File: src/rtl/trap_ctrl.sv
// trap_ctrl: commit-stage trap arbiter plus core-local timer (mtime/mtimecmp).
// Produces a one-cycle registered exception pulse toward the CSR unit, stalls
// commit around the redirect, and serves the CLINT timer registers on a simple bus.
module trap_ctrl #(
    parameter logic [15:0] CLINT_MTIMECMP = 16'h4000,
    parameter logic [15:0] CLINT_MTIME    = 16'hBFF8,
    // Cause value handed to the CSR unit for mret (shared encoding with the CSR unit)
    parameter logic [4:0]  MRET_CAUSE     = 5'b11111
) (
    input  logic        clk,
    input  logic        rst,
    input  logic        commit_valid,
    input  logic [63:0] commit_pc,
    input  logic        commit_ecall,
    input  logic        commit_ebreak,
    input  logic        commit_illegal,
    input  logic        commit_mret,
    input  logic        mstatus_mie,
    input  logic        mie_mtie,
    input  logic        clint_ren,
    input  logic        clint_wen,
    input  logic [15:0] clint_addr,
    input  logic [63:0] clint_wdata,
    output logic [63:0] clint_rdata,
    output logic        exception_flag,
    output logic [4:0]  exception_cause,
    output logic [63:0] epc,
    output logic        flush,
    output logic        stall,
    output logic        mip_mtip
);

    localparam logic [4:0] CAUSE_MTI     = 5'b10111;
    localparam logic [4:0] CAUSE_ILLEGAL = 5'b00010;
    localparam logic [4:0] CAUSE_EBREAK  = 5'b00011;
    localparam logic [4:0] CAUSE_ECALL   = 5'b01011;

    typedef enum logic [1:0] {
        IDLE  = 2'd0,
        TRAP  = 2'd1,
        DRAIN = 2'd2
    } state_t;

    state_t      state_q;
    logic        flag_q;
    logic        stall_q;
    logic [4:0]  cause_q;
    logic [63:0] epc_q;

    logic [63:0] mtime_q;
    logic [63:0] mtime_d;
    logic [63:0] mtimecmp_q;
    logic [63:0] mtimecmp_d;
    logic        mip_q;
    logic [63:0] rdata_q;
    logic [63:0] rdata_d;

    logic        irq_pending;
    logic        sync_pending;
    logic        take_trap;
    logic [4:0]  cause_sel;
    logic        wr_mtime;
    logic        wr_mtimecmp;

    // Trap request seen at commit while idle; the interrupt uses the registered MTIP level
    assign irq_pending  = mip_q & mie_mtie & mstatus_mie;
    assign sync_pending = commit_illegal | commit_ebreak | commit_ecall | commit_mret;
    assign take_trap    = (state_q == IDLE) & commit_valid & (irq_pending | sync_pending);

    assign wr_mtime    = clint_wen & (clint_addr == CLINT_MTIME);
    assign wr_mtimecmp = clint_wen & (clint_addr == CLINT_MTIMECMP);

    // Priority select of the trap cause: interrupt first, then illegal, ebreak, ecall, mret
    always_comb begin
        cause_sel = MRET_CAUSE;
        if (irq_pending)
            cause_sel = CAUSE_MTI;
        else if (commit_illegal)
            cause_sel = CAUSE_ILLEGAL;
        else if (commit_ebreak)
            cause_sel = CAUSE_EBREAK;
        else if (commit_ecall)
            cause_sel = CAUSE_ECALL;
    end

    // Trap FSM: IDLE -> TRAP (pulse) -> DRAIN -> IDLE, latching cause/epc on entry
    always_ff @(posedge clk) begin
        if (rst) begin
            state_q <= IDLE;
            flag_q  <= 1'b0;
            stall_q <= 1'b0;
            cause_q <= 5'd0;
            epc_q   <= 64'd0;
        end else begin
            case (state_q)
                IDLE: begin
                    if (take_trap) begin
                        state_q <= TRAP;
                        flag_q  <= 1'b1;
                        stall_q <= 1'b1;
                        cause_q <= cause_sel;
                        epc_q   <= commit_pc;
                    end else begin
                        flag_q  <= 1'b0;
                        stall_q <= 1'b0;
                    end
                end
                TRAP: begin
                    state_q <= DRAIN;
                    flag_q  <= 1'b0;
                    stall_q <= 1'b1;
                end
                DRAIN: begin
                    state_q <= IDLE;
                    flag_q  <= 1'b0;
                    stall_q <= 1'b0;
                end
                default: begin
                    state_q <= IDLE;
                    flag_q  <= 1'b0;
                    stall_q <= 1'b0;
                end
            endcase
        end
    end

    // Next values of the timer registers: bus write overrides the free-running increment
    always_comb begin
        mtime_d    = wr_mtime ? clint_wdata : mtime_q + 64'd1;
        mtimecmp_d = wr_mtimecmp ? clint_wdata : mtimecmp_q;
    end

    // Timer registers; MTIP compares the pre-update values, so it lags one edge
    always_ff @(posedge clk) begin
        if (rst) begin
            mtime_q    <= 64'd0;
            mtimecmp_q <= '1;
            mip_q      <= 1'b0;
        end else begin
            mtime_q    <= mtime_d;
            mtimecmp_q <= mtimecmp_d;
            mip_q      <= (mtime_q >= mtimecmp_q);
        end
    end

    // Read mux over the current (old) register values; unmapped offsets read zero
    always_comb begin
        rdata_d = rdata_q;
        if (clint_ren) begin
            if (clint_addr == CLINT_MTIME)
                rdata_d = mtime_q;
            else if (clint_addr == CLINT_MTIMECMP)
                rdata_d = mtimecmp_q;
            else
                rdata_d = 64'd0;
        end
    end

    // Registered bus read data, held between reads
    always_ff @(posedge clk) begin
        if (rst)
            rdata_q <= 64'd0;
        else
            rdata_q <= rdata_d;
    end

    assign exception_flag  = flag_q;
    assign flush           = flag_q;
    assign exception_cause = cause_q;
    assign epc             = epc_q;
    assign stall           = stall_q | take_trap;
    assign mip_mtip        = mip_q;
    assign clint_rdata     = rdata_q;

endmodule
File: config.mk
export PLATFORM = asap7
export DESIGN_NAME = trap_ctrl
export DESIGN_NICKNAME = d
export VERILOG_FILES = /design/src/rtl/trap_ctrl.sv
export SDC_FILE = /design/constraint.sdc
export NUM_CORES = 1
export LEC_CHECK = 0
export BUFFER_PORTS_ARGS = -buffer_cell BUFx2_ASAP7_75t_R
export CORE_MARGIN = 1
export CORE_UTILIZATION = 59
export CORNER = BC
export DETAILED_ROUTE_END_ITERATION = 10
export PLACE_DENSITY = 0.85
export SYNTH_ARGS = -nofsm -noshare
export SYNTH_HDL_FRONTEND = slang
export SYNTH_SLANG_ARGS = --single-unit
File: constraint.sdc
# times in ps, capacitances in fF
create_clock -name clk -period 570 [get_ports clk]
set_input_delay 57 -clock clk [delete_from_list [all_inputs] [get_ports clk]]
set_output_delay 57 -clock clk [all_outputs]
set_load 5 [all_outputs]
==> metrics.md, run 1 <==
| Metric | Value |
|---|---|
| Cell Count Post-Placement | `a little under 2000` |
| Synthesized net count | `1785` |
| Max Fclk | `roughly 2800 MHz` |
| Post-route insts no fill | `approximately 2000` |
| Global route total overflow | `0` |
| Area after DPL | `about 220 sq um` |
| Die Ht | `20.6 um` |
| Total track usage | `12.4%` |
| Worst r2r src | `mtime_q[0]` |
| First-pass GRT wire length | `approximately 7100 um` |
| Synth Warn # | `1` |
| Hpwl dp | `between 3000 and 4000 um` |
| DIE WIDTH | `20.6 um` |
| Sequential area share after synthesis | `37.9%` |
| Count of pins over their slew limit | `between 60 and 70` |
| # IOs | `292` |
| Peak VDD IR | `~2.0 mV` |
| Port bufs | `just under 300` |
| Final Skew | `between 6 and 7 ps` |
| CTS Buf Count | `30` |
| Post-Route WL | `about 4500 um` |
| Share of flip-flops with an asynchronous set or reset | `0%` |
| Worst Path Arrival | `around 420 ps` |
| Worst setup path class | `in2reg` |
| Most frequent cells in the layout | `BUFx2, DFFHQNx1, INVx1` |
| # hold bufs at CTS | `7` |
| Required time of the critical path | `~630 ps` |
| Setup Buffers After CTS | `0` |
| CP Capture Type | `flop` |
| Area grow syn2layout | `12.1%` |
| Status | `finished with violations` |
| Multi-input gate area | `between 100 and 150 sq um` |
| CTS tree | `built` |
| Core Region | `roughly 340 sq um` |
| Share of layout cells above drive strength 1 | `roughly two fifths` |
| Mapped Cells | `between 1500 and 2000` |
| Reg area | `77.3 sq um` |
| Yosys reg bits | `~270` |
| Setup violators final | `0` |
| Fillcell total | `between 1500 and 2000` |
| Crit path launch | `clint_addr[14]` |
| Critical path destination | `clint_rdata[49]` |
| Setup tns final | `0 ps` |
| Hold Path Class | `in2reg` |
| RR Endpoint | `mtime_q[61]` |
| Flop-to-flop setup slack | `245 ps` |
| Root Driver | `BUFx4` |
| # rows | `68` |
| Post-route ant nets | `0` |
| Critical-path maximum fanout | `approximately 130` |
| Crit path time final | `about 360 ps` |
| Avg Inst Size Synth | `roughly 0.12 sq um` |
| Later-pin clock latency in the skew report | `just under 80 ps` |
| Starting Density | `59.9%` |
| Ys flop type | `DFFHQNx1` |
| Crit path launch type | `input pin` |
| Post-DR vias/cell | `around 8` |
| Slew headroom | `-46.1%` |
| Max cap viols | `0` |
| Pin count of the biggest net entering global routing | `around 130` |
| Commonest non-fill, non-tap cell in the layout | `BUFx2` |
| Die area | `424 sq um` |
| Least-Margin Pin Slew | `between 400 and 500 ps` |
| CTS sink count | `~270` |
| Gp weighted congestion | `approximately 0.57` |
| Avg WL per Cell | `roughly 2.3 um` |
| PostCTS Resize Cnt | `0` |
| H-Tree Depth | `1` |
| Largest buffer count on any clock path | `3` |
| RSZ-0062 raised after global routing | `no` |
| Failing checks | `max-slew violations` |
| Final nets | `between 1500 and 2000` |
| Post-Synthesis Cell Area | `204 sq um` |
| Fin util | `about 67%` |
| Number of DRC markers in iteration 0 | `around 390` |
| Final Hold Viols | `0` |
| Pre-antenna DRT Iters | `4` |
| DRC | `0` |
| CTS clk-pin slew, worst paths | `between 10 and 15 ps` |
| Post-synth cell types | `40` |
| DR vias | `~16000` |
| Fin crit share | `63.5%` |
| Leakage | `between 100 and 150 nW` |
| Vias in the first global route | `14200` |
| Worst Reg-to-Reg Cells | `7` |
| Design Area, Final | `about 230 sq um` |
| ANT cells | `0` |
| Pwr Total | `about 1.5 mW` |
| Pwr Density | `6630 nW/um^2` |
logic make-up after synthesis:
group	Yosys count	share of synthesized area, %
AO/OA/AOI/OAI	447	25.6
XOR/XNOR	52	4.11
buffers and inverters	352	9.63
flip-flops	265	37.9
AND/OR/NAND/NOR	509	22.4
adder cells (fa/ha/maj)	5	0.322
critical path, stage by stage:
cell     delay (ps)
BUFx2            10
INVx1             7
OR4x1            26
OR5x1            32
OR4x2            35
BUFx6f           36
OAI22x1          48
OA211x2          29
registers in the layout (all words and copies together) (netlist names):
register	cells
epc	64
state_q	2
exception_flag	1
exception_cause	4
clint_rdata	64
mtime_q	64
mtimecmp_q	64
stall_q	1
mip_mtip	1
metal layers:
metal | global-route usage [%] | wire (um) | up-vias
M1 | - | - | 5983
M2 | 29.8 | 1700 | 8307
M3 | 24.5 | 2100 | 1115
M4 | 3.11 | 557 | 173
M5 | 3.18 | 166 | 0
M6 | 0 | 0 | 0
M7 | 0 | 0 | -
where the power goes:
| group | switching, mW | internal, mW | total [mW] |
|---|---|---|---|
| Combinational | 0.115 | 0.0930 | 0.209 |
| Sequential | 0.0125 | 0.732 | 0.745 |
| Clock | 0.247 | 0.315 | 0.562 |
| Total | 0.375 | 1.14 | 1.51 |
cell type report:
| cell class | count | area share, % |
|---|---|---|
| repair buffers | 316 | 10.3 |
| inverters | 214 | 4.12 |
| flip-flops and latches | 265 | 33.8 |
| clock buffers | 53 | 3.24 |
| multi-input cells | 1013 | 46.8 |
| well taps | 136 | 1.74 |
metrics by stage:
stage,hold WS [ps],setup slack [ps]
after floorplan,36.8,289
after global placement,37.6,221
after detailed placement,39.0,216
after CTS,0.402,214
after global routing,0.143,200
final,5.00,208
synth_stat cells, types with 5 or more instances:
library cell	number	area, sq um
DFFHQNx1	265	77.3
INVx1	214	9.36
NAND2x1	163	14.3
OA211x2	157	18.3
BUFx2	128	9.33
AO21x1	113	9.89
OR3x1	101	8.84
OR2x2	90	7.87
OAI22x1	67	9.77
AND2x2	47	4.11
XNOR2x2	47	7.54
AND3x1	42	3.67
OA21x2	27	2.76
OR4x1	24	2.45
AO22x1	20	2.62
OAI21x1	20	2.33
NOR2x1	14	1.22
AND4x1	11	1.12
AO32x1	9	1.05
BUFx3	9	0.787
AOI22x1	8	1.17
OR5x1	7	0.816
AOI21x1	6	0.700
MAJx2	5	0.656
how the worst min path moves through the flow:
stage | from | endpoint | slack [ps] | cells after the start
floorplan | state_q[1] | state_q[1] | 37 | 1
global placement | state_q[1] | stall_q | 38 | 1
detailed placement | state_q[1] | stall_q | 39 | 1
CTS | clint_wdata[27] | mtime_q[27] | 0.4 | 2
global route | clint_wdata[48] | mtime_q[48] | 0.1 | 3
finish | clint_wdata[1] | mtime_q[1] | 5 | 2
No activity file was read; power rests on OpenSTA's default activity.
==> run 2, diff against run 1 <==
--- a/config.mk
+++ b/config.mk
@@ -7,10 +7,10 @@
 export LEC_CHECK = 0
 export BUFFER_PORTS_ARGS = -buffer_cell BUFx2_ASAP7_75t_R
 export CORE_MARGIN = 1
-export CORE_UTILIZATION = 59
+export CORE_UTILIZATION = 52
 export CORNER = BC
 export DETAILED_ROUTE_END_ITERATION = 10
-export PLACE_DENSITY = 0.85
+export PLACE_DENSITY = 0.79
 export SYNTH_ARGS = -nofsm -noshare
 export SYNTH_HDL_FRONTEND = slang
 export SYNTH_SLANG_ARGS = --single-unit
==> constraint.sdc (replaced) <==
# times in ps, capacitances in fF
create_clock -name clk -period 300 [get_ports clk]
set_input_delay 30 -clock clk [delete_from_list [all_inputs] [get_ports clk]]
set_output_delay 30 -clock clk [all_outputs]
set_load 5 [all_outputs]
==> metrics.md, run 2 (synthesized netlist as in run 1, its figures left out) <==
| Metric | Value |
|---|---|
| Status | `completed` |
| Global route total overflow | `0 (unchanged)` |
| Max cap viols | `0 (unchanged)` |
| Later-pin clock latency in the skew report | `79 ps (+2 ps)` |
| Largest buffer count on any clock path | `3 (unchanged)` |
| Flop-to-flop setup slack | `22 ps (-223 ps)` |
| Worst setup path class | `reg2out` |
| Worst Path Arrival | `261 ps (-164 ps)` |
| Slew headroom | `33.7% (+80 points)` |
| Max Fclk | `3430 MHz` |
| Die Ht | `21.8 um (+5.9%)` |
| Vias in the first global route | `16300 (+15%)` |
| Crit path launch | `mip_mtip` |
| CP Capture Type | `output port` |
| M4 Wirelength | `696 um (+25%)` |
| Hpwl dp | `3450 um (+8.2%)` |
| Post-route ant nets | `0 (unchanged)` |
| Fillcell total | `1749 (-2.7%)` |
| Most frequent cells in the layout | `BUFx2, DFFHQNx1, INVx1` |
| Post-DR vias/cell | `7.48 (-4.1%)` |
| Die area | `475 sq um (+12%)` |
| Core Region | `390 sq um (+15%)` |
| Cell Count Post-Placement | `1991 (+3.3%)` |
| ANT cells | `0 (unchanged)` |
| Required time of the critical path | `270 ps (-363 ps)` |
| # IOs | `292 (unchanged)` |
| Avg WL per Cell | `2.29 um (+0.77%)` |
| CTS sink count | `265 (unchanged)` |
| Post-Route WL | `5440 um (+20%)` |
| Total track usage | `13.1% (+0.70 points)` |
| Starting Density | `52.3% (-7.6 points)` |
| Critical path destination | `stall` |
| Area grow syn2layout | `27.4%` |
| Root Driver | `BUFx4` |
| RR Endpoint | `mtime_q[61]` |
| Number of DRC markers in iteration 0 | `379 (-2.1%)` |
| Worst r2r src | `mtime_q[2]` |
| Setup tns final | `0 ps (unchanged)` |
| Final Hold Viols | `0 (unchanged)` |
| Least-Margin Pin Slew | `212 ps (-255 ps)` |
| Peak VDD IR | `4.49 mV (+130%)` |
| Final Skew | `6.16 ps (-0.245 ps)` |
| DRT M2 WL | `1900 um (+12%)` |
| Gp weighted congestion | `0.564 (-1.2%)` |
| Setup violators final | `0 (unchanged)` |
| M3 wire len | `2630 um (+25%)` |
| # rows | `73 (+7.4%)` |
| CTS tree | `built` |
| Count of pins over their slew limit | `0 (-100%)` |
| Hold Path Class | `in2reg` |
| Crit path time final | `291 ps` |
| Pwr Density | `12200 nW/um^2 (+84%)` |
| DIE WIDTH | `21.8 um (+5.9%)` |
| Post-route insts no fill | `2382 (+19%)` |
| Pre-CTS setup slack | `29.7 ps (-186 ps)` |
| Fin crit share | `97.1%` |
| Critical-path maximum fanout | `17 (-87%)` |
| CTS clk-pin slew, worst paths | `13 ps (about the same)` |
| DRC | `0 (unchanged)` |
| Crit path launch type | `flop` |
| Pre-antenna DRT Iters | `4 (unchanged)` |
| Port bufs | `291 (unchanged)` |
| Final WS setup | `8.82 ps (-199 ps)` |
| Leakage | `174 nW (+18%)` |
| CTS Buf Count | `31 (+3.3%)` |
| First-pass GRT wire length | `8320 um (+17%)` |
| Final nets | `2366 (+19%)` |
| H-Tree Depth | `1 (unchanged)` |
| DR vias | `17800 (+14%)` |
| Worst Reg-to-Reg Cells | `8 (+1)` |
| Pin count of the biggest net entering global routing | `129 (unchanged)` |
| Commonest non-fill, non-tap cell in the layout | `BUFx2` |
| Share of layout cells above drive strength 1 | `51.1% (+10 points)` |
==> run 2: cell count changes in the layout (fill, tap and decap cells not counted), sizes merged <==
cell,change
INV,+2
BUF,+373
==> run 2: timing repair <==
item / 4_1_cts / 5_1_grt
setup endpoints to repair: 1 / 1
gates cloned: 1 / 1
hold buffers: 311 / 19
pin swaps: 0 / 1
setup buffers: 0 / 1
gates resized for setup: 5 / 6
hold endpoints to repair: 198 / 19
==> run 2: report_power, final <==
part / internal, mW / switching (mW)
clock: 0.739 / 0.508
combinational: 0.241 / 0.257
sequential: 1.39 / 0.0239
total: 2.37 / 0.788
==> run 2: layout make-up <==
class / instances / area [sq um] / share of cell area (%)
Clock inverter: 2 / 0.175 / 0.0674
Timing Repair Buffer: 686 / 52.5 / 20.2
Multi-Input combinational cell: 1013 / 107 / 41.3
Clock buffer: 56 / 8.75 / 3.37
Inverter: 214 / 9.43 / 3.63
Sequential cell: 265 / 77.3 / 29.8
Tap cell: 146 / 4.26 / 1.64
==> run 2: routing by layer <==
metal  up-vias  global-route usage, %  share of wire [%]
M1        6729                      -                  -
M2        9419                   30.1                 35
M3        1476                   27.2                 48
M4         198                   3.45                 13
M5           2                   3.08                3.9
M6           0                      0                  0
M7           -                      0                  0
==> run 2: through the flow <==
step	utilization, %	hold slack [ps]	area, sq um	power (mW)
floorplan	-	34.8	204	1.72
finish	66.6	3.19	260	3.16
global route	66.6	0.121	260	3.23
CTS	66.1	0.0559	258	3.14
global placement	58.0	37.8	226	1.85
detailed placement	58.0	38.2	226	1.85
==> run 2: how the worst min path moves through the flow <==
stage | from | endpoint | slack [ps] | depth (start not counted)
floorplan | clint_wdata[38] | mtime_q[38] | 35 | 2
global placement | state_q[1] | stall_q | 38 | 1
detailed placement | state_q[1] | stall_q | 38 | 1
CTS | clint_wdata[15] | mtime_q[15] | 0.06 | 5
global route | clint_wdata[5] | mtime_q[5] | 0.1 | 5
finish | clint_wdata[7] | mtime_q[7] | 3 | 5
==> run 2: worst max-delay path, cell delays in order (launching register included) <==
cell      delay [ps]
DFFHQNx1          40
INVx2              9
AND3x4            20
OR4x1             30
AND3x4            24
NAND2x2           11
BUFx16f           19
NAND2x1            7
BUFx3             17
==> run 3, diff against run 2 <==
--- a/config.mk
+++ b/config.mk
@@ -7,10 +7,11 @@
 export LEC_CHECK = 0
 export BUFFER_PORTS_ARGS = -buffer_cell BUFx2_ASAP7_75t_R
 export CORE_MARGIN = 1
-export CORE_UTILIZATION = 52
+export CORE_UTILIZATION = 57
 export CORNER = BC
 export DETAILED_ROUTE_END_ITERATION = 10
-export PLACE_DENSITY = 0.79
+export PLACE_DENSITY = 0.82
+export RECOVER_POWER = 25
 export SYNTH_ARGS = -nofsm -noshare
 export SYNTH_HDL_FRONTEND = slang
 export SYNTH_SLANG_ARGS = --single-unit
==> constraint.sdc (replaced) <==
# times in ps, capacitances in fF
create_clock -name clk -period 305 [get_ports clk]
set_input_delay 30.5 -clock clk [delete_from_list [all_inputs] [get_ports clk]]
set_output_delay 30.5 -clock clk [all_outputs]
set_load 5 [all_outputs]
==> metrics.md, run 3 (synthesized netlist as in run 1, its figures left out) <==
| Metric | Value |
|---|---|
| Status | `completed` |
| Int Pwr | `2.17 mW (-8.3%)` |
| Pwr Total | `2.92 mW (-7.5%)` |
| Crit path launch type | `flop` |
| Setup Buffers After CTS | `0 (unchanged)` |
| ANT cells | `0 (unchanged)` |
| Final Hold Viols | `0 (unchanged)` |
| Worst path slowest cell | `DFFHQNx1` |
| Sw Pwr | `746 uW (-5.4%)` |
| Post-route ant nets | `0 (unchanged)` |
| Least-Margin Pin Slew | `246 ps (+33.5 ps)` |
| Reg area | `77.3 sq um (unchanged)` |
| Area grow syn2layout | `24.0%` |
| Post-Route WL | `5210 um (-4.3%)` |
| Worst Path Arrival | `258 ps (-4 ps)` |
| # rows | `69 (-5.5%)` |
| Worst setup path class | `reg2out` |
| CTS tree | `built` |
| Count of pins over their slew limit | `0 (unchanged)` |
| # hold bufs at CTS | `237 (-24%)` |
| Multi-input gate area | `107 sq um (-0.29%)` |
| Avg WL per Cell | `2.24 um (-1.8%)` |
| H-Tree Depth | `1 (unchanged)` |
| # IOs | `292 (unchanged)` |
| Largest buffer count on any clock path | `3 (unchanged)` |
| Crit path time final | `between 200 and 300 ps` |
| Root Driver | `BUFx4` |
| Gr busiest metal | `M2` |
| Max cap viols | `0 (unchanged)` |
| CTS clk-pin slew, worst paths | `13 ps (about the same)` |
| Pwr Density | `11600 nW/um^2 (-5.0%)` |
| Hold Path Class | `in2reg` |
| Starting Density | `58.0% (+5.7 points)` |
| Critical-path maximum fanout | `7 (-10)` |
| RSZ-0062 raised after global routing | `no` |
| Die area | `437 sq um (-8.0%)` |
| Comb power frac | `16.3% (+0.5 points)` |
| Required time of the critical path | `275 ps (+5 ps)` |
| Hpwl dp | `3370 um (-2.3%)` |
| PostCTS Resize Cnt | `0 (-5)` |
| Fin crit share | `94.5%` |
| Switching fraction of total power | `25.5% (+0.58 points)` |
| Total track usage | `13.4% (+0.26 points)` |
| Port bufs | `291 (unchanged)` |
| DIE WIDTH | `20.9 um (-4.1%)` |
| Final Skew | `5.85 ps (-0.314 ps)` |
| Buffers and inverters on the worst path | `2 (-1)` |
| Die Ht | `20.9 um (-4.1%)` |
| DRT M2 WL | `1800 um (-5.5%)` |
| Pre-antenna DRT Iters | `4 (unchanged)` |
| Fillcell total | `1611 (-7.9%)` |
| Vias in the first global route | `15600 (-4.6%)` |
| Proportion of power drawn by the clock network | `36.1% (-3.4 points)` |
| Pin count of the biggest net entering global routing | `75 (-42%)` |
| Post-DR vias/cell | `7.48 (about the same)` |
| Leakage | `166 nW (-4.7%)` |
| Global route total overflow | `0 (unchanged)` |
| M4 Use GR | `3.66% (+0.21 points)` |
| Setup tns final | `0 ps (unchanged)` |
| Core Region | `351 sq um (-9.9%)` |
| CP Capture Type | `output port` |
| Commonest non-fill, non-tap cell in the layout | `BUFx2` |
| Crit path largest cell delay | `36 ps (-4 ps)` |
| Critical path cell sequence | `INVx1 -> AND3x1 -> OR4x1 -> AND3x1 -> NAND2x1 -> NAND2x1 -> BUFx2` |
| Final nets | `2316 (-2.1%)` |
| Later-pin clock latency in the skew report | `77 ps (about the same)` |
| GR Util M3 | `27.4% (+0.28 points)` |
| Critical path's top delay family | `simple AND/OR/NAND/NOR gates` |
| Gp weighted congestion | `0.559 (-0.92%)` |
| M2 Use GR | `31.4% (+1.3 points)` |
| Most frequent cells in the layout | `BUFx2, DFFHQNx1, INVx1` |
| Setup violators final | `0 (unchanged)` |
| Max Fclk | `3470 MHz` |
| Slew headroom | `23.2% (-10 points)` |
| CTS sink count | `265 (unchanged)` |
| Peak VDD IR | `3.85 mV (-14%)` |
| CTS Buf Count | `30 (-3.2%)` |
| M3 wire len | `2530 um (-3.8%)` |
| Number of DRC markers in iteration 0 | `360 (-5.0%)` |
| Share of layout cells above drive strength 1 | `49.7% (-1.4 points)` |
| DR vias | `17400 (-2.6%)` |
| M4 Wirelength | `720 um (+3.4%)` |
| First-pass GRT wire length | `7820 um (-6.0%)` |
| Sequential group share of total power | `47.6% (+2.8 points)` |
| DRC | `0 (unchanged)` |
[run 3: metrics by stage]
| step | cells | setup slack (ps) | hold WS, ps | cell area (sq um) | utilization (%) |
|---|---|---|---|---|---|
| finish | 2321 | 16.9 | 2.71 | 253 | 71.9 |
| global route | 2321 | 7.22 | -0.593 | 253 | 71.9 |
| CTS | 2269 | 18.4 | 0.0222 | 249 | 70.9 |
| detailed placement | 1978 | 34.5 | 37.6 | 224 | 63.9 |
| global placement | 1978 | 36.6 | 37.7 | 224 | 63.9 |
| floorplan | 1630 | 24.0 | 35.3 | 204 | - |
[run 3: area by class of cell]
class                      instances  share of cell area [%]
sequential                       265                    30.6
timing repair buffer             637                    18.8
multi-input combinational       1013                    42.3
tap                              138                    1.59
clock buffer                      54                    2.91
inverter                         214                    3.73
[run 3: layer usage]
metal	vias up	share of wire, %
M6	0	0
M7	-	0
M3	1399	49
M2	9153	34
M5	0	3.1
M1	6627	-
M4	176	14
[run 3: worst paths after layout]
path | from | to | slack [ps] | depth (start not counted)
min reg2reg | state_q[1] | stall_q | 32 | 1
max | mip_mtip | stall | 17 | 7
min | commit_valid | stall_q | 3 | 5
max reg2reg | mtime_q[4] | mtime_q[61] | 24 | 8
[run 3: power groups by stage]
stage	sequential [mW]	combinational, mW	clock [mW]
after floorplan	1.43	0.268	0
after global placement	1.43	0.386	0
after detailed placement	1.43	0.387	0
final	1.39	0.477	1.05
after CTS	1.39	0.452	1.05
after global routing	1.39	0.491	1.10
[run 3: worst min-delay path, cell delays in order]
cell and delay (ps):
BUFx2 11, BUFx2 12, BUFx2 13, AO21x1 14, AND3x1 11
